--- config.mk ---
export PLATFORM = ihp-sg13g2
export DESIGN_NAME = fetch_unit_flat
export DESIGN_NICKNAME = d
export VERILOG_FILES = /design/src/rtl/fetch_unit_pkg.sv /design/src/rtl/fetch_unit_if.sv /design/src/rtl/fetch_fifo.sv /design/src/rtl/fetch_unit.sv /design/src/flat_wrapper.sv
export SDC_FILE = /design/constraint.sdc
export NUM_CORES = 1
export LEC_CHECK = 0
export BUFFER_PORTS_ARGS = -buffer_cell sg13g2_buf_4
export CELL_PAD_IN_SITES_DETAIL_PLACEMENT = 0
export CELL_PAD_IN_SITES_GLOBAL_PLACEMENT = 1
export CORE_MARGIN = 17
export CORE_UTILIZATION = 54
export CTS_CLUSTER_SIZE = 8
export DETAILED_ROUTE_END_ITERATION = 8
export PLACE_DENSITY = 0.94
export SYNTH_ARGS = -nofsm -noshare
export SYNTH_HDL_FRONTEND = slang
export SYNTH_SLANG_ARGS = --single-unit
--- constraint.sdc ---
create_clock -name clk -period 2.55 [get_ports clk]
set_input_delay 0.51 -clock clk [delete_from_list [all_inputs] [get_ports clk]]
set_output_delay 0.51 -clock clk [all_outputs]
set_load 0.01 [all_outputs]
--- src/rtl/fetch_unit_pkg.sv ---
// Shared constants and helpers for the instruction-fetch front end.
// Optional build macro FETCH_PERF_CNT_EN (see fetch_unit.sv) adds perf counters.
package fetch_unit_pkg;

    // Width of one instruction word returned by the memory port.
    localparam int INST_WIDTH = 32;

    // Byte distance between consecutive sequential fetches.
    localparam int PC_STEP = 4;

    // Occupancy counters (queue count, in-flight, discard) can reach DEPTH itself,
    // so they carry one bit more than the queue index.
    function automatic int cnt_width(input int depth);
        return $clog2(depth) + 1;
    endfunction

endpackage

--- src/rtl/fetch_unit_if.sv ---
// Bundle of the fetch unit's memory port, redirect input and decode handshake.
// master: the fetch unit side; slave: the memory/decode/branch environment side.
interface fetch_unit_if
    import fetch_unit_pkg::*;
#(
    parameter int XLEN = 32
);
    logic                  imem_req;
    logic [XLEN-1:0]       imem_addr;
    logic                  imem_gnt;
    logic                  imem_rvalid;
    logic [INST_WIDTH-1:0] imem_rdata;
    logic                  redirect;
    logic [XLEN-1:0]       redirect_addr;
    logic                  misalign_err;
    logic                  inst_valid;
    logic                  inst_ready;
    logic [INST_WIDTH-1:0] inst;
    logic [XLEN-1:0]       inst_pc;

    modport master (
        output imem_req, imem_addr, misalign_err, inst_valid, inst, inst_pc,
        input  imem_gnt, imem_rvalid, imem_rdata, redirect, redirect_addr, inst_ready
    );

    modport slave (
        input  imem_req, imem_addr, misalign_err, inst_valid, inst, inst_pc,
        output imem_gnt, imem_rvalid, imem_rdata, redirect, redirect_addr, inst_ready
    );

endinterface

--- src/rtl/fetch_fifo.sv ---
// Synchronous instruction queue holding {inst, pc} pairs, with flush.
// Head is read combinationally so decode sees a new entry the cycle after push.
module fetch_fifo
    import fetch_unit_pkg::*;
#(
    parameter int XLEN  = 32,
    parameter int DEPTH = 4
) (
    input  logic                         clk,
    input  logic                         rst,
    input  logic                         push_i,
    input  logic [INST_WIDTH-1:0]        push_inst_i,
    input  logic [XLEN-1:0]              push_pc_i,
    input  logic                         pop_i,
    input  logic                         flush_i,
    output logic                         valid_o,
    output logic [INST_WIDTH-1:0]        head_inst_o,
    output logic [XLEN-1:0]              head_pc_o,
    output logic [cnt_width(DEPTH)-1:0]  count_o
);
    localparam int AW = $clog2(DEPTH);
    localparam int CW = cnt_width(DEPTH);
    localparam logic [CW-1:0] FULL = CW'(DEPTH);

    logic [INST_WIDTH-1:0] inst_mem [DEPTH];
    logic [XLEN-1:0]       pc_mem   [DEPTH];
    logic [AW-1:0]         wr_ptr_q, wr_ptr_d, rd_ptr_q, rd_ptr_d;
    logic [CW-1:0]         count_q, count_d;
    logic                  push_ok, pop_ok;

    // Flush wins over push/pop; full/empty guards keep pointers consistent.
    assign push_ok = push_i & ~flush_i & (count_q != FULL);
    assign pop_ok  = pop_i  & ~flush_i & (count_q != '0);

    // Next-state for pointers and occupancy.
    always_comb begin
        wr_ptr_d = wr_ptr_q;
        rd_ptr_d = rd_ptr_q;
        count_d  = count_q;
        if (flush_i) begin
            wr_ptr_d = '0;
            rd_ptr_d = '0;
            count_d  = '0;
        end else begin
            if (push_ok) wr_ptr_d = wr_ptr_q + AW'(1);
            if (pop_ok)  rd_ptr_d = rd_ptr_q + AW'(1);
            count_d = count_q + CW'(push_ok) - CW'(pop_ok);
        end
    end

    // Pointer and count registers.
    always_ff @(posedge clk or negedge rst) begin
        if (!rst) begin
            wr_ptr_q <= '0;
            rd_ptr_q <= '0;
            count_q  <= '0;
        end else begin
            wr_ptr_q <= wr_ptr_d;
            rd_ptr_q <= rd_ptr_d;
            count_q  <= count_d;
        end
    end

    // Payload storage; contents are don't-care until written.
    always_ff @(posedge clk) begin
        if (push_ok) begin
            inst_mem[wr_ptr_q] <= push_inst_i;
            pc_mem[wr_ptr_q]   <= push_pc_i;
        end
    end

    assign valid_o     = (count_q != '0);
    // Empty queue presents zeros so stale or unwritten entries never leak out.
    assign head_inst_o = valid_o ? inst_mem[rd_ptr_q] : '0;
    assign head_pc_o   = valid_o ? pc_mem[rd_ptr_q]   : '0;
    assign count_o     = count_q;

endmodule

--- src/rtl/fetch_unit.sv ---
// Instruction-fetch front end: PC generation, credit-based request issue,
// in-order response tracking with discard after redirect, and the decode queue.
// Optional macro FETCH_PERF_CNT_EN adds stall_cnt/flush_cnt outputs.
module fetch_unit
    import fetch_unit_pkg::*;
#(
    parameter int              XLEN      = 32,
    parameter int              DEPTH     = 4,
    parameter logic [XLEN-1:0] RESET_VEC = '0
) (
    input  logic        clk,
    input  logic        rst,
    fetch_unit_if.master bus
`ifdef FETCH_PERF_CNT_EN
    ,
    output logic [31:0] stall_cnt,
    output logic [31:0] flush_cnt
`endif
);
    localparam int CW = cnt_width(DEPTH);
    localparam logic [CW:0] DEPTH_W = (CW+1)'(DEPTH);

    logic [XLEN-1:0] fetch_pc_q, fetch_pc_d;
    logic [XLEN-1:0] resp_pc_q, resp_pc_d;
    logic [CW-1:0]   inflight_q, inflight_d;
    logic [CW-1:0]   discard_q, discard_d;
    logic [CW-1:0]   count;
    logic            started_q;
    logic            issue, rsp, push, pop, flush, q_valid;
    logic [CW:0]     credit_used;
    logic [XLEN-1:0] redir_pc;

    assign redir_pc    = {bus.redirect_addr[XLEN-1:2], 2'b00};
    assign flush       = bus.redirect;
    // Queue slots already promised: held entries plus every outstanding response.
    assign credit_used = {1'b0, count} + {1'b0, inflight_q};

    // started_q keeps every output quiet until the first clock after reset release.
    assign bus.imem_req     = started_q & ~bus.redirect & (credit_used < DEPTH_W);
    assign bus.imem_addr    = fetch_pc_q;
    assign bus.misalign_err = started_q & bus.redirect & (|bus.redirect_addr[1:0]);

    assign issue = bus.imem_req & bus.imem_gnt;
    // A response with nothing outstanding is a protocol violation and is ignored.
    assign rsp   = bus.imem_rvalid & (inflight_q != '0);
    assign push  = rsp & (discard_q == '0) & ~flush;
    assign pop   = q_valid & bus.inst_ready & ~flush;

    // PC, in-flight and discard bookkeeping; redirect overrides everything.
    always_comb begin
        fetch_pc_d = fetch_pc_q;
        resp_pc_d  = resp_pc_q;
        discard_d  = discard_q;
        inflight_d = inflight_q + CW'(issue) - CW'(rsp);
        if (issue) fetch_pc_d = fetch_pc_q + XLEN'(PC_STEP);
        if (flush) begin
            fetch_pc_d = redir_pc;
            resp_pc_d  = redir_pc;
            // in-flight already includes responses marked for discard by an
            // earlier redirect, so everything still outstanding after this
            // cycle is exactly what must be dropped (no issue can occur now).
            discard_d  = inflight_q - CW'(rsp);
        end else begin
            if (rsp && discard_q != '0) discard_d = discard_q - CW'(1);
            if (push) resp_pc_d = resp_pc_q + XLEN'(PC_STEP);
        end
    end

    // State registers.
    always_ff @(posedge clk or negedge rst) begin
        if (!rst) begin
            fetch_pc_q <= RESET_VEC;
            resp_pc_q  <= RESET_VEC;
            inflight_q <= '0;
            discard_q  <= '0;
            started_q  <= 1'b0;
        end else begin
            fetch_pc_q <= fetch_pc_d;
            resp_pc_q  <= resp_pc_d;
            inflight_q <= inflight_d;
            discard_q  <= discard_d;
            started_q  <= 1'b1;
        end
    end

    fetch_fifo #(
        .XLEN  (XLEN),
        .DEPTH (DEPTH)
    ) u_fifo (
        .clk         (clk),
        .rst         (rst),
        .push_i      (push),
        .push_inst_i (bus.imem_rdata),
        .push_pc_i   (resp_pc_q),
        .pop_i       (pop),
        .flush_i     (flush),
        .valid_o     (q_valid),
        .head_inst_o (bus.inst),
        .head_pc_o   (bus.inst_pc),
        .count_o     (count)
    );

    assign bus.inst_valid = q_valid;

`ifdef FETCH_PERF_CNT_EN
    logic [31:0] stall_cnt_q, flush_cnt_q;

    // Cycles with an empty queue and number of redirects; both wrap.
    always_ff @(posedge clk or negedge rst) begin
        if (!rst) begin
            stall_cnt_q <= '0;
            flush_cnt_q <= '0;
        end else begin
            if (!q_valid)     stall_cnt_q <= stall_cnt_q + 32'd1;
            if (bus.redirect) flush_cnt_q <= flush_cnt_q + 32'd1;
        end
    end

    assign stall_cnt = stall_cnt_q;
    assign flush_cnt = flush_cnt_q;
`endif

endmodule

--- src/flat_wrapper.sv ---
// flat-port wrapper written by rule: the top's interface ports become plain ports
module fetch_unit_flat import fetch_unit_pkg::*;
#(
    parameter int              XLEN      = 32,
    parameter int              DEPTH     = 4,
    parameter logic [XLEN-1:0] RESET_VEC = '0
)
  (clk, rst, bus_imem_req, bus_imem_addr, bus_misalign_err, bus_inst_valid, bus_inst, bus_inst_pc, bus_imem_gnt, bus_imem_rvalid, bus_imem_rdata, bus_redirect, bus_redirect_addr, bus_inst_ready);
  fetch_unit_if #(.XLEN(XLEN)) bus_i ();
  input  logic clk;
  input  logic rst;
  output wire logic [$bits(bus_i.imem_req)-1:0] bus_imem_req;
  output wire logic [$bits(bus_i.imem_addr)-1:0] bus_imem_addr;
  output wire logic [$bits(bus_i.misalign_err)-1:0] bus_misalign_err;
  output wire logic [$bits(bus_i.inst_valid)-1:0] bus_inst_valid;
  output wire logic [$bits(bus_i.inst)-1:0] bus_inst;
  output wire logic [$bits(bus_i.inst_pc)-1:0] bus_inst_pc;
  input wire logic [$bits(bus_i.imem_gnt)-1:0] bus_imem_gnt;
  input wire logic [$bits(bus_i.imem_rvalid)-1:0] bus_imem_rvalid;
  input wire logic [$bits(bus_i.imem_rdata)-1:0] bus_imem_rdata;
  input wire logic [$bits(bus_i.redirect)-1:0] bus_redirect;
  input wire logic [$bits(bus_i.redirect_addr)-1:0] bus_redirect_addr;
  input wire logic [$bits(bus_i.inst_ready)-1:0] bus_inst_ready;
  assign bus_imem_req = bus_i.imem_req;
  assign bus_imem_addr = bus_i.imem_addr;
  assign bus_misalign_err = bus_i.misalign_err;
  assign bus_inst_valid = bus_i.inst_valid;
  assign bus_inst = bus_i.inst;
  assign bus_inst_pc = bus_i.inst_pc;
  assign bus_i.imem_gnt = bus_imem_gnt;
  assign bus_i.imem_rvalid = bus_imem_rvalid;
  assign bus_i.imem_rdata = bus_imem_rdata;
  assign bus_i.redirect = bus_redirect;
  assign bus_i.redirect_addr = bus_redirect_addr;
  assign bus_i.inst_ready = bus_inst_ready;
  fetch_unit #(.XLEN(XLEN), .DEPTH(DEPTH), .RESET_VEC(RESET_VEC)) u_core (.clk(clk), .rst(rst), .bus(bus_i));
endmodule
==> results of run 1 <==
## how the worst max path moves through the flow
stage	from	to	slack [ns]	cells after the start
CTS	u_core.u_fifo.count_o[0]	bus_inst[3]	0.23	6
global placement	bus_imem_rvalid	u_core.u_fifo.inst_mem[3][23]	0.57	8
finish	u_core.u_fifo.count_o[0]	bus_inst[3]	0.33	6
global route	u_core.u_fifo.count_o[0]	bus_inst[5]	0.08	6
floorplan	u_core.u_fifo.rd_ptr_q[0]	bus_inst_pc[23]	1.02	4
detailed placement	bus_imem_rvalid	u_core.u_fifo.inst_mem[3][20]	0.52	8
## metrics by stage
| step | utilization | total power [uW] |
|---|---|---|
| after global placement | 0.625 | 10800 |
| after floorplan | - | 10300 |
| final | 0.672 | 15400 |
| after CTS | 0.672 | 15500 |
| after global routing | 0.672 | 15900 |
| after detailed placement | 0.625 | 10900 |
## state kept, by name, summed over array words and instances, names as in the netlist
name,flops
u_core.u_fifo.inst_mem,128
u_core.u_fifo.pc_mem,120
u_core.bus.imem_addr,30
u_core.resp_pc_q,30
u_core.discard_q,3
u_core.inflight_q,3
u_core.u_fifo.count_o,3
u_core.u_fifo.rd_ptr_q,2
u_core.u_fifo.wr_ptr_q,2
u_core.started_q,1
## layout make-up
type	count	area [um^2]	area share
sequential	322	15800	0.450
inverter	22	120	0.00342
clock buffer	58	2430	0.0695
multi-input combinational	747	11400	0.327
tie	253	1840	0.0524
timing repair buffer	290	3430	0.0979
## where the power goes
| group | switching, uW | internal (uW) | total (uW) |
|---|---|---|---|
| logic | 773 | 1470 | 2240 |
| clock network | 1510 | 3030 | 4540 |
| registers | 453 | 8190 | 8640 |
| total | 2730 | 12700 | 15400 |
## cell families (layout without fill, tap and decap cells)
| family | count (synthesis) | after routing | synth area share |
|---|---|---|---|
| buffers and inverters | 144 | 370 | 0.0516 |
| xor gates and xnor gates | 46 | 46 | 0.0233 |
| muxes | 330 | 330 | 0.252 |
| DFF | 322 | 322 | 0.549 |
| AOI/OAI and AO/OA | 77 | 77 | 0.0260 |
| other | 2 | 253 | 0.000506 |
| and+or+nand+nor | 294 | 294 | 0.0976 |
## cell usage after synthesis (all sizes together), types with 9 or more instances
master	count	area (um^2)
dfrbpq	322	15800
mux2	268	4860
buf	122	1360
nor2b	74	675
mux4	62	2360
nand2	48	348
o21ai	39	354
nand3	36	327
xnor2	31	450
nor2	27	200
nor3	24	247
a21oi	22	200
inv	22	120
nor4	22	261
nand4	21	229
xor2	15	218
and3	9	114
## worst register-to-register path, stage by stage (launching register included)
cell and delay [ns]:
dfrbpq_1 0.25, nor3_2 0.09, or4_1 0.29, nor3_2 0.13, nand3_1 0.24, buf_2 0.22, buf_1 0.21, mux2_1 0.18
## per-layer routing
layer / part of all wire / track usage / up-vias
Metal3: 0.45 / 0.159 / 197
Metal1: - / - / 5375
Metal5: 0 / 0 / -
Metal4: 0.022 / 0.000491 / 0
Metal2: 0.53 / 0.238 / 4679
==> qor.csv, run 1 <==
stage,metric,value,unit
timing,setup tns final,0,ns
placement,dpl cells,1634,
route,drt drc,0,
route,via count,10300,
clock_tree,total CTS buffers,50,
pwr,Worst VDD drop,0.00427,V
cells_and_area,"commonest non-fill, non-tap cell in the layout",dfrbpq_1,
cells_and_area,share of post-route cells with drive strength above 1,0.152,
grt,vias in the first global route,11300,
synthesis,commonest register cell after synthesis,dfrbpq_1,
worst_setup_path,nature of the critical path endpoint,output pin,
die,Die Y,265,um
placement,pre-CTS setup slack,0.524,ns
route,final wirelength,51800,um
cells_and_area,fill count,2228,
die,tap cells,0,
worst_setup_path,reg-to-reg setup timing slack,0.83,ns
timing,fmax,451,MHz
hold_path,min-delay worst type,flop to flop,
synthesis,post-synthesis sequential area ratio,0.549,
timing,crit share post-route,0.870,
die,Initial Utilization,0.551,
route,routed wl Metal3,23400,um
worst_setup_path,crit path buf inv count,4,
route,DRT iter0 DRCs,560,
worst_setup_path,Most common cell on crit path,buf_4,
synthesis,syn avg cell area,23.6,um^2
placement,Placed Area,32600,um^2
die,Core ar.,52100,um^2
route,DRT Pass-1 Iters,4,
clock_tree,CTS Buffer Depth,3,
pwr,Leak Pwr,1.35,uW
timing,Pins Over Slew Limit,0,
worst_setup_path,Setup CP Type,flop to output pin,
placement,detailed-placement wirelength estimate,40000,um
clock_tree,CTS Sinks,322,
synthesis,Synth Warn #,1,
synthesis,Yosys reg bits,322,
clock_tree,Root Driver,buf_8,
grt,grt ovf,0,
worst_setup_path,critical path arrival,1.71,ns
outcome,status,"finished, final reports clean",
clock_tree,H-tree levels,3,
grt,antenna violations before repair,0,
clock_tree,"Setup Fix Bufs, Post-CTS",0,
timing,RSZ-0062 raised after global routing,false,
synthesis,Mapped Cells,1215,
timing,setup violators final,0,
pwr,pwr dens,440,nW/um^2
timing,"Min Clock Period, post-route",2.22,ns
worst_setup_path,R2R Path End,u_core.u_fifo.inst_mem[3][20],
hold_path,worst hold start,u_core.u_fifo.inst_mem[2][3],
worst_setup_path,Reg2Reg Launch Point,u_core.inflight_q[0],
grt,gr usage total,0.0975,
clock_tree,post-cts resize count,0,
clock_tree,Worst-Skew Late Latency,0.32,ns
clock_tree,hold_buf cts,0,
timing,pins over their fanout limit,0,
worst_setup_path,startpoint types,flop,
worst_setup_path,CP required,2.04,ns
worst_setup_path,critical path's largest stage delay,0.42,ns
route,DR WL Metal4,1130,um
grt,first-pass GRT wire length,80700,um
route,vias per cell,6.06,
worst_setup_path,CP Cell Sequence,nor3_1 > buf_4 > buf_2 > buf_1 > nor2b_1 > buf_4,
cells_and_area,final non-filler cell total,1692,
worst_setup_path,Critical Path Slowest Stage Cell,nor3_1,
die,I/O pins,169,
clock_tree,"Reg clk slew, reported paths",0.03,ns
die,Die Area,70000,um^2
cells_and_area,Final nets,1756,
cells_and_area,most frequent cells in the layout,"322 x dfrbpq_1, 268 x mux2_1, 249 x tiehi",
synthesis,distinct cell type count after synthesis,36,
hold_path,Hold EP,u_core.u_fifo.inst_mem[2][3],
cells_and_area,post-route cell area,35000,um^2
timing,fin worst setup slack,0.332,ns
die,Die W,265,um
timing,"Hold Vio Cnt, Final",0,
cells_and_area,Antenna diodes,0,
clock_tree,CTS tree,done,
route,Avg WL per Cell,30.6,um
worst_setup_path,crit path max fanout,8,
placement,port bufs,164,
flow_run,MaxCap Viol Count,0,
cells_and_area,area growth from synthesis to layout,22.0,%
hold_path,WHS Path Cells,1,
placement,Final Wtd Congestion,0.558,
synthesis,synthesized area,28700,um^2
worst_setup_path,R2R depth,7,
grt,largest net degree at the start of global routing,9,
route,DRT antenna net count,0,
timing,WHS,0.314,ns
timing,Slew headroom,0.811,
route,Metal2 WL,27300,um
timing,pin slew with the least headroom to its limit,0.474,ns
worst_setup_path,Crit path max-delay family,buffers and inverters,
die,Core Rows,60,
timing,clock skew,0.00708,ns
(Power assumes the default switching activity.)
==> run 2, diff against run 1 <==
Settings changed: CELL_PAD_IN_SITES_DETAIL_PLACEMENT 0 to 1.
==> qor.csv, run 2 (synthesized netlist as in run 1, its figures left out) <==
stage,metric,value,unit,change
pwr,Worst VDD drop,0.00836,V,+96%
clock_tree,Root Driver,buf_8,,
worst_setup_path,reg-to-reg setup timing slack,0.75,ns,-0.08 ns
timing,crit share post-route,0.891,,+0.0215
pwr,pwr dens,446,nW/um^2,+1.3%
route,drt drc,0,,unchanged
worst_setup_path,crit path max fanout,8,,unchanged
cells_and_area,max reg flops,128,,unchanged
clock_tree,H-tree levels,3,,unchanged
worst_setup_path,Setup CP Type,flop to output pin,,
cells_and_area,Antenna diodes,0,,unchanged
timing,setup tns final,0,ns,unchanged
grt,gr usage total,0.116,,+0.0187
clock_tree,"Reg clk slew, reported paths",0.03,ns,about the same
clock_tree,CTS Buffer Depth,3,,unchanged
clock_tree,hold_buf cts,0,,unchanged
clock_tree,total CTS buffers,50,,unchanged
hold_path,worst hold start,u_core.u_fifo.inst_mem[3][31],,
flow_run,MaxCap Viol Count,0,,unchanged
worst_setup_path,critical path's largest stage delay,0.41,ns,about the same
worst_setup_path,critical path arrival,1.76,ns,+0.05 ns
route,vias per cell,6.49,,+7.2%
die,Core ar.,52100,um^2,unchanged
die,Die W,265,um,unchanged
timing,pin slew with the least headroom to its limit,0.458,ns,-0.0164 ns
timing,clock skew,0.00811,ns,+0.00103 ns
placement,Final Wtd Congestion,0.558,,unchanged
clock_tree,"Setup Fix Bufs, Post-CTS",0,,unchanged
route,DR WL Metal4,1850,um,+63%
timing,Pins Over Slew Limit,0,,unchanged
grt,first-pass GRT wire length,95100,um,+18%
route,DRT iter0 DRCs,678,,+21%
worst_setup_path,Most common cell on crit path,buf_4,,
die,Die Y,265,um,unchanged
clock_tree,post-cts resize count,0,,unchanged
timing,Slew headroom,0.817,,+0.00655
grt,grt ovf,0,,unchanged
timing,pins over their fanout limit,0,,unchanged
die,Die Area,70000,um^2,unchanged
cells_and_area,"commonest non-fill, non-tap cell in the layout",dfrbpq_1,,
worst_setup_path,R2R Path End,u_core.u_fifo.inst_mem[1][8],,
worst_setup_path,Crit path max-delay family,buffers and inverters,,
placement,detailed-placement wirelength estimate,44700,um,+12%
placement,dpl cells,1634,,unchanged
route,DRT antenna net count,0,,unchanged
timing,setup violators final,0,,unchanged
timing,fmax,440,MHz,-2.4%
timing,"Hold Vio Cnt, Final",0,,unchanged
worst_setup_path,CP Cell Sequence,nor3_1 > buf_4 > buf_2 > buf_1 > nor2b_1 > buf_4,,
worst_setup_path,Reg2Reg Launch Point,u_core.inflight_q[0],,
route,Metal2 WL,35400,um,+29%
hold_path,Hold EP,u_core.u_fifo.inst_mem[3][31],,
cells_and_area,Final nets,1756,,unchanged
pwr,total power,15600,uW,+1.3%
hold_path,min-delay worst type,flop to flop,,
worst_setup_path,CP required,2.04,ns,about the same
worst_setup_path,Critical Path Slowest Stage Cell,nor3_1,,
hold_path,WHS Path Cells,1,,unchanged
timing,WHS,0.316,ns,+0.00198 ns
cells_and_area,Largest Register,u_core.u_fifo.inst_mem,,
route,DRT Pass-1 Iters,5,,+1
placement,port bufs,164,,unchanged
outcome,status,"finished, final reports clean",,
die,tap cells,0,,unchanged
cells_and_area,area growth from synthesis to layout,22.0,%,unchanged
grt,largest net degree at the start of global routing,9,,unchanged
die,Initial Utilization,0.551,,unchanged
worst_setup_path,nature of the critical path endpoint,output pin,,
cells_and_area,final non-filler cell total,1692,,unchanged
timing,"Min Clock Period, post-route",2.27,ns,+0.0549 ns
cells_and_area,most frequent cells in the layout,"322 x dfrbpq_1, 268 x mux2_1, 249 x tiehi",,
route,final wirelength,63100,um,+22%
clock_tree,CTS Sinks,322,,unchanged
cells_and_area,share of post-route cells with drive strength above 1,0.152,,unchanged
die,I/O pins,169,,unchanged
cells_and_area,fill count,2835,,+27%
grt,antenna violations before repair,0,,unchanged
die,Core Rows,60,,unchanged
worst_setup_path,R2R depth,7,,unchanged
pwr,Leak Pwr,1.16,uW,-14%
worst_setup_path,startpoint types,flop,,
clock_tree,Worst-Skew Late Latency,0.32,ns,about the same
worst_setup_path,crit path buf inv count,4,,unchanged
route,Avg WL per Cell,37.3,um,+22%
route,routed wl Metal3,25800,um,+10%
route,via count,11000,,+7.2%
timing,RSZ-0062 raised after global routing,false,,
clock_tree,CTS tree,done,,
cells_and_area,Largest regs,"u_core.u_fifo.inst_mem (128), u_core.u_fifo.pc_mem (120)",,
grt,vias in the first global route,12000,,+6.7%
-- run 2: cell counts in the layout (fill, tap and decap cells not counted) --
Identical to the previous run, type by type.
-- run 2: worst max path at each step --
stage,from,to,slack [ns],depth (start not counted)
floorplan,u_core.u_fifo.rd_ptr_q[0],bus_inst_pc[23],1.02,4
global placement,bus_imem_rvalid,u_core.u_fifo.inst_mem[3][23],0.57,8
detailed placement,bus_imem_rvalid,u_core.u_fifo.inst_mem[3][29],0.51,8
CTS,u_core.u_fifo.count_o[0],bus_inst[7],0.18,6
global route,u_core.u_fifo.count_o[0],bus_inst[7],0.07,6
finish,u_core.u_fifo.count_o[0],bus_inst[7],0.28,6
-- run 2: final cells by class --
type | instances | area [um^2] | area share
flip-flops and latches | 322 | 15800 | 0.450
multi-input cells | 747 | 11400 | 0.327
repair buffers | 290 | 3430 | 0.0979
clock buffers | 58 | 2430 | 0.0695
tie cells | 253 | 1840 | 0.0524
inverters | 22 | 120 | 0.00342
-- run 2: layer usage --
| layer | up-vias | track usage | share of wire |
|---|---|---|---|
| Metal1 | 5366 | - | - |
| Metal2 | 5347 | 0.306 | 0.56 |
| Metal3 | 270 | 0.170 | 0.41 |
| Metal4 | 2 | 0.00344 | 0.029 |
| Metal5 | - | 0 | 0.00051 |
-- run 2: metrics by stage --
stage | setup WS, ns | utilization | area [um^2]
after detailed placement | 0.512 | 0.625 | 32600
after floorplan | 1.02 | - | 30500
final | 0.277 | 0.672 | 35000
after global routing | 0.0671 | 0.672 | 35000
after CTS | 0.184 | 0.672 | 35000
after global placement | 0.571 | 0.625 | 32600
-- run 2: power breakdown --
part	internal, uW	switching (uW)	total (uW)
combinational	1470	868	2340
clock	3030	1550	4590
sequential	8180	506	8690
total	12700	2930	15600
==> run 3, diff against run 2 <==
Settings changed: CORE_ASPECT_RATIO set to 0.75.
==> qor.csv, run 3 (synthesized netlist as in run 1, its figures left out) <==
stage,metric,value,unit,change
pwr,pwr dens,445,nW/um^2,-0.19%
clock_tree,post-cts resize count,0,,unchanged
grt,grt ovf,0,,unchanged
timing,pins over their fanout limit,0,,unchanged
timing,Pins Over Slew Limit,0,,unchanged
cells_and_area,max reg flops,128,,unchanged
cells_and_area,most frequent cells in the layout,"322 x dfrbpq_1, 268 x mux2_1, 249 x tiehi",,
timing,"Hold Vio Cnt, Final",0,,unchanged
outcome,status,"finished, final reports clean",,
flow_run,MaxCap Viol Count,0,,unchanged
cells_and_area,Final nets,1753,,-0.17%
hold_path,Hold EP,u_core.u_fifo.pc_mem[1][2],,
timing,clock skew,0.00942,ns,+0.00131 ns
die,Die W,300,um,+13%
timing,setup tns final,0,ns,unchanged
route,drt drc,0,,unchanged
placement,Final Wtd Congestion,0.537,,-3.7%
die,Initial Utilization,0.549,,-0.00130
hold_path,WHS Path Cells,1,,unchanged
grt,vias in the first global route,12000,,-0.44%
worst_setup_path,critical path's largest stage delay,0.29,ns,-0.12 ns
grt,gr usage total,0.114,,-0.00205
die,Die Area,70200,um^2,+0.23%
worst_setup_path,reg-to-reg setup timing slack,0.72,ns,-0.03 ns
worst_setup_path,CP required,2.04,ns,about the same
cells_and_area,area growth from synthesis to layout,21.7,%,
route,Metal2 WL,33500,um,-5.2%
cells_and_area,Antenna diodes,0,,unchanged
grt,largest net degree at the start of global routing,9,,unchanged
clock_tree,CTS tree,done,,
worst_setup_path,crit path max fanout,8,,unchanged
die,I/O pins,169,,unchanged
worst_setup_path,nature of the critical path endpoint,output pin,,
timing,WHS,0.315,ns,-0.00118 ns
worst_setup_path,Reg2Reg Launch Point,u_core.u_fifo.count_o[0],,
route,vias per cell,6.42,,-1.2%
route,DRT iter0 DRCs,669,,-1.3%
route,final wirelength,61500,um,-2.5%
pwr,Leak Pwr,1.17,uW,+0.92%
hold_path,min-delay worst type,flop to flop,,
timing,"Min Clock Period, post-route",2.33,ns,+0.0547 ns
placement,detailed-placement wirelength estimate,45600,um,+2.0%
cells_and_area,Largest regs,"u_core.u_fifo.inst_mem (128), u_core.u_fifo.pc_mem (120)",,
cells_and_area,share of post-route cells with drive strength above 1,0.148,,-0.00447
worst_setup_path,CP Cell Sequence,buf_1 > nor3_1 > buf_1 > buf_1 > buf_1 > nor2b_1 > buf_4,,
clock_tree,hold_buf cts,0,,unchanged
clock_tree,total CTS buffers,50,,unchanged
timing,crit share post-route,0.913,,+0.0215
clock_tree,H-tree levels,3,,unchanged
timing,Slew headroom,0.786,,-0.0314
route,DRT Pass-1 Iters,5,,unchanged
worst_setup_path,startpoint types,flop,,
die,Core ar.,52300,um^2,+0.24%
clock_tree,"Reg clk slew, reported paths",0.03,ns,about the same
route,Avg WL per Cell,36.4,um,-2.4%
worst_setup_path,Most common cell on crit path,buf_1,,
timing,setup violators final,0,,unchanged
route,routed wl Metal3,26700,um,+3.4%
worst_setup_path,critical path arrival,1.82,ns,+0.06 ns
timing,RSZ-0062 raised after global routing,false,,
die,Die Y,234,um,-12%
pwr,Worst VDD drop,0.0142,V,+69%
placement,port bufs,164,,unchanged
cells_and_area,"commonest non-fill, non-tap cell in the layout",dfrbpq_1,,
timing,fmax,430,MHz,-2.4%
timing,pin slew with the least headroom to its limit,0.536,ns,+0.0788 ns
clock_tree,CTS Buffer Depth,3,,unchanged
clock_tree,CTS Sinks,322,,unchanged
worst_setup_path,Setup CP Type,flop to output pin,,
hold_path,worst hold start,u_core.u_fifo.pc_mem[1][2],,
clock_tree,Root Driver,buf_8,,
route,via count,10800,,-1.3%
cells_and_area,Largest Register,u_core.u_fifo.inst_mem,,
grt,first-pass GRT wire length,94200,um,-0.97%
route,DRT antenna net count,0,,unchanged
worst_setup_path,Critical Path Slowest Stage Cell,buf_1,,
clock_tree,"Setup Fix Bufs, Post-CTS",0,,unchanged
die,Core Rows,52,,-13%
worst_setup_path,R2R depth,6,,-1
worst_setup_path,crit path from,u_core.u_fifo.count_o[2],,
pwr,total power,15500,uW,-0.44%
route,DR WL Metal4,1220,um,-34%
die,tap cells,0,,unchanged
worst_setup_path,R2R Path End,u_core.bus.imem_addr[17],,
grt,antenna violations before repair,0,,unchanged
clock_tree,Worst-Skew Late Latency,0.32,ns,about the same
==> run 3: cell count changes in the layout (fill, tap and decap cells not counted) <==
cell   delta
buf_4     +1
buf_1     +5
buf_2     -5
buf_8     -4
==> run 3: area by class of cell <==
class / count / area (um^2)
Fill cell: 2879 / 17300
Sequential cell: 322 / 15800
Multi-Input combinational cell: 747 / 11400
Timing Repair Buffer: 287 / 3340
Clock buffer: 58 / 2430
Tie cell: 253 / 1840
Inverter: 22 / 120
==> run 3: per-layer routing <==
layer | vias to the layer above | part of all wire | GRT usage
Metal5 | - | 0.00036 | 0
Metal4 | 4 | 0.020 | 0.00146
Metal3 | 193 | 0.43 | 0.178
Metal2 | 5267 | 0.55 | 0.288
Metal1 | 5374 | - | -
==> run 3: how the worst max path moves through the flow <==
stage          cells after the start                             to
5_1_grt                            7                   bus_inst[18]
3_3_place_gp                       8  u_core.u_fifo.inst_mem[1][16]
6_report                           7                bus_inst_pc[19]
2_1_floorplan                      4                bus_inst_pc[23]
4_1_cts                            7                bus_inst_pc[19]
3_5_place_dp                       8  u_core.u_fifo.inst_mem[2][16]
==> run 3: critical path, delay by kind of cell (launching register included) <==
| kind | cells | cell delay (ns) |
|---|---|---|
| flip-flops | 1 | 0.22 |
| buffers and inverters | 5 | 0.98 |
| AND/OR/NAND/NOR | 2 | 0.29 |
==> run 3: power breakdown <==
part           switching [uW]  total [uW]  internal, uW
registers                 487        8670          8190
clock network            1520        4550          3030
logic                     861        2320          1460
total                    2870       15500         12700
==> run 3: per-stage QoR <==
step                      setup slack [ns]  instances  instance area, um^2   util
after CTS                            0.177       1689                34900  0.669
after global placement               0.656       1631                32500  0.622
final                                0.222       1689                34900  0.669
after floorplan                       1.02       1466                30500      -
after global routing                0.0734       1689                34900  0.669
after detailed placement             0.575       1631                32500  0.622
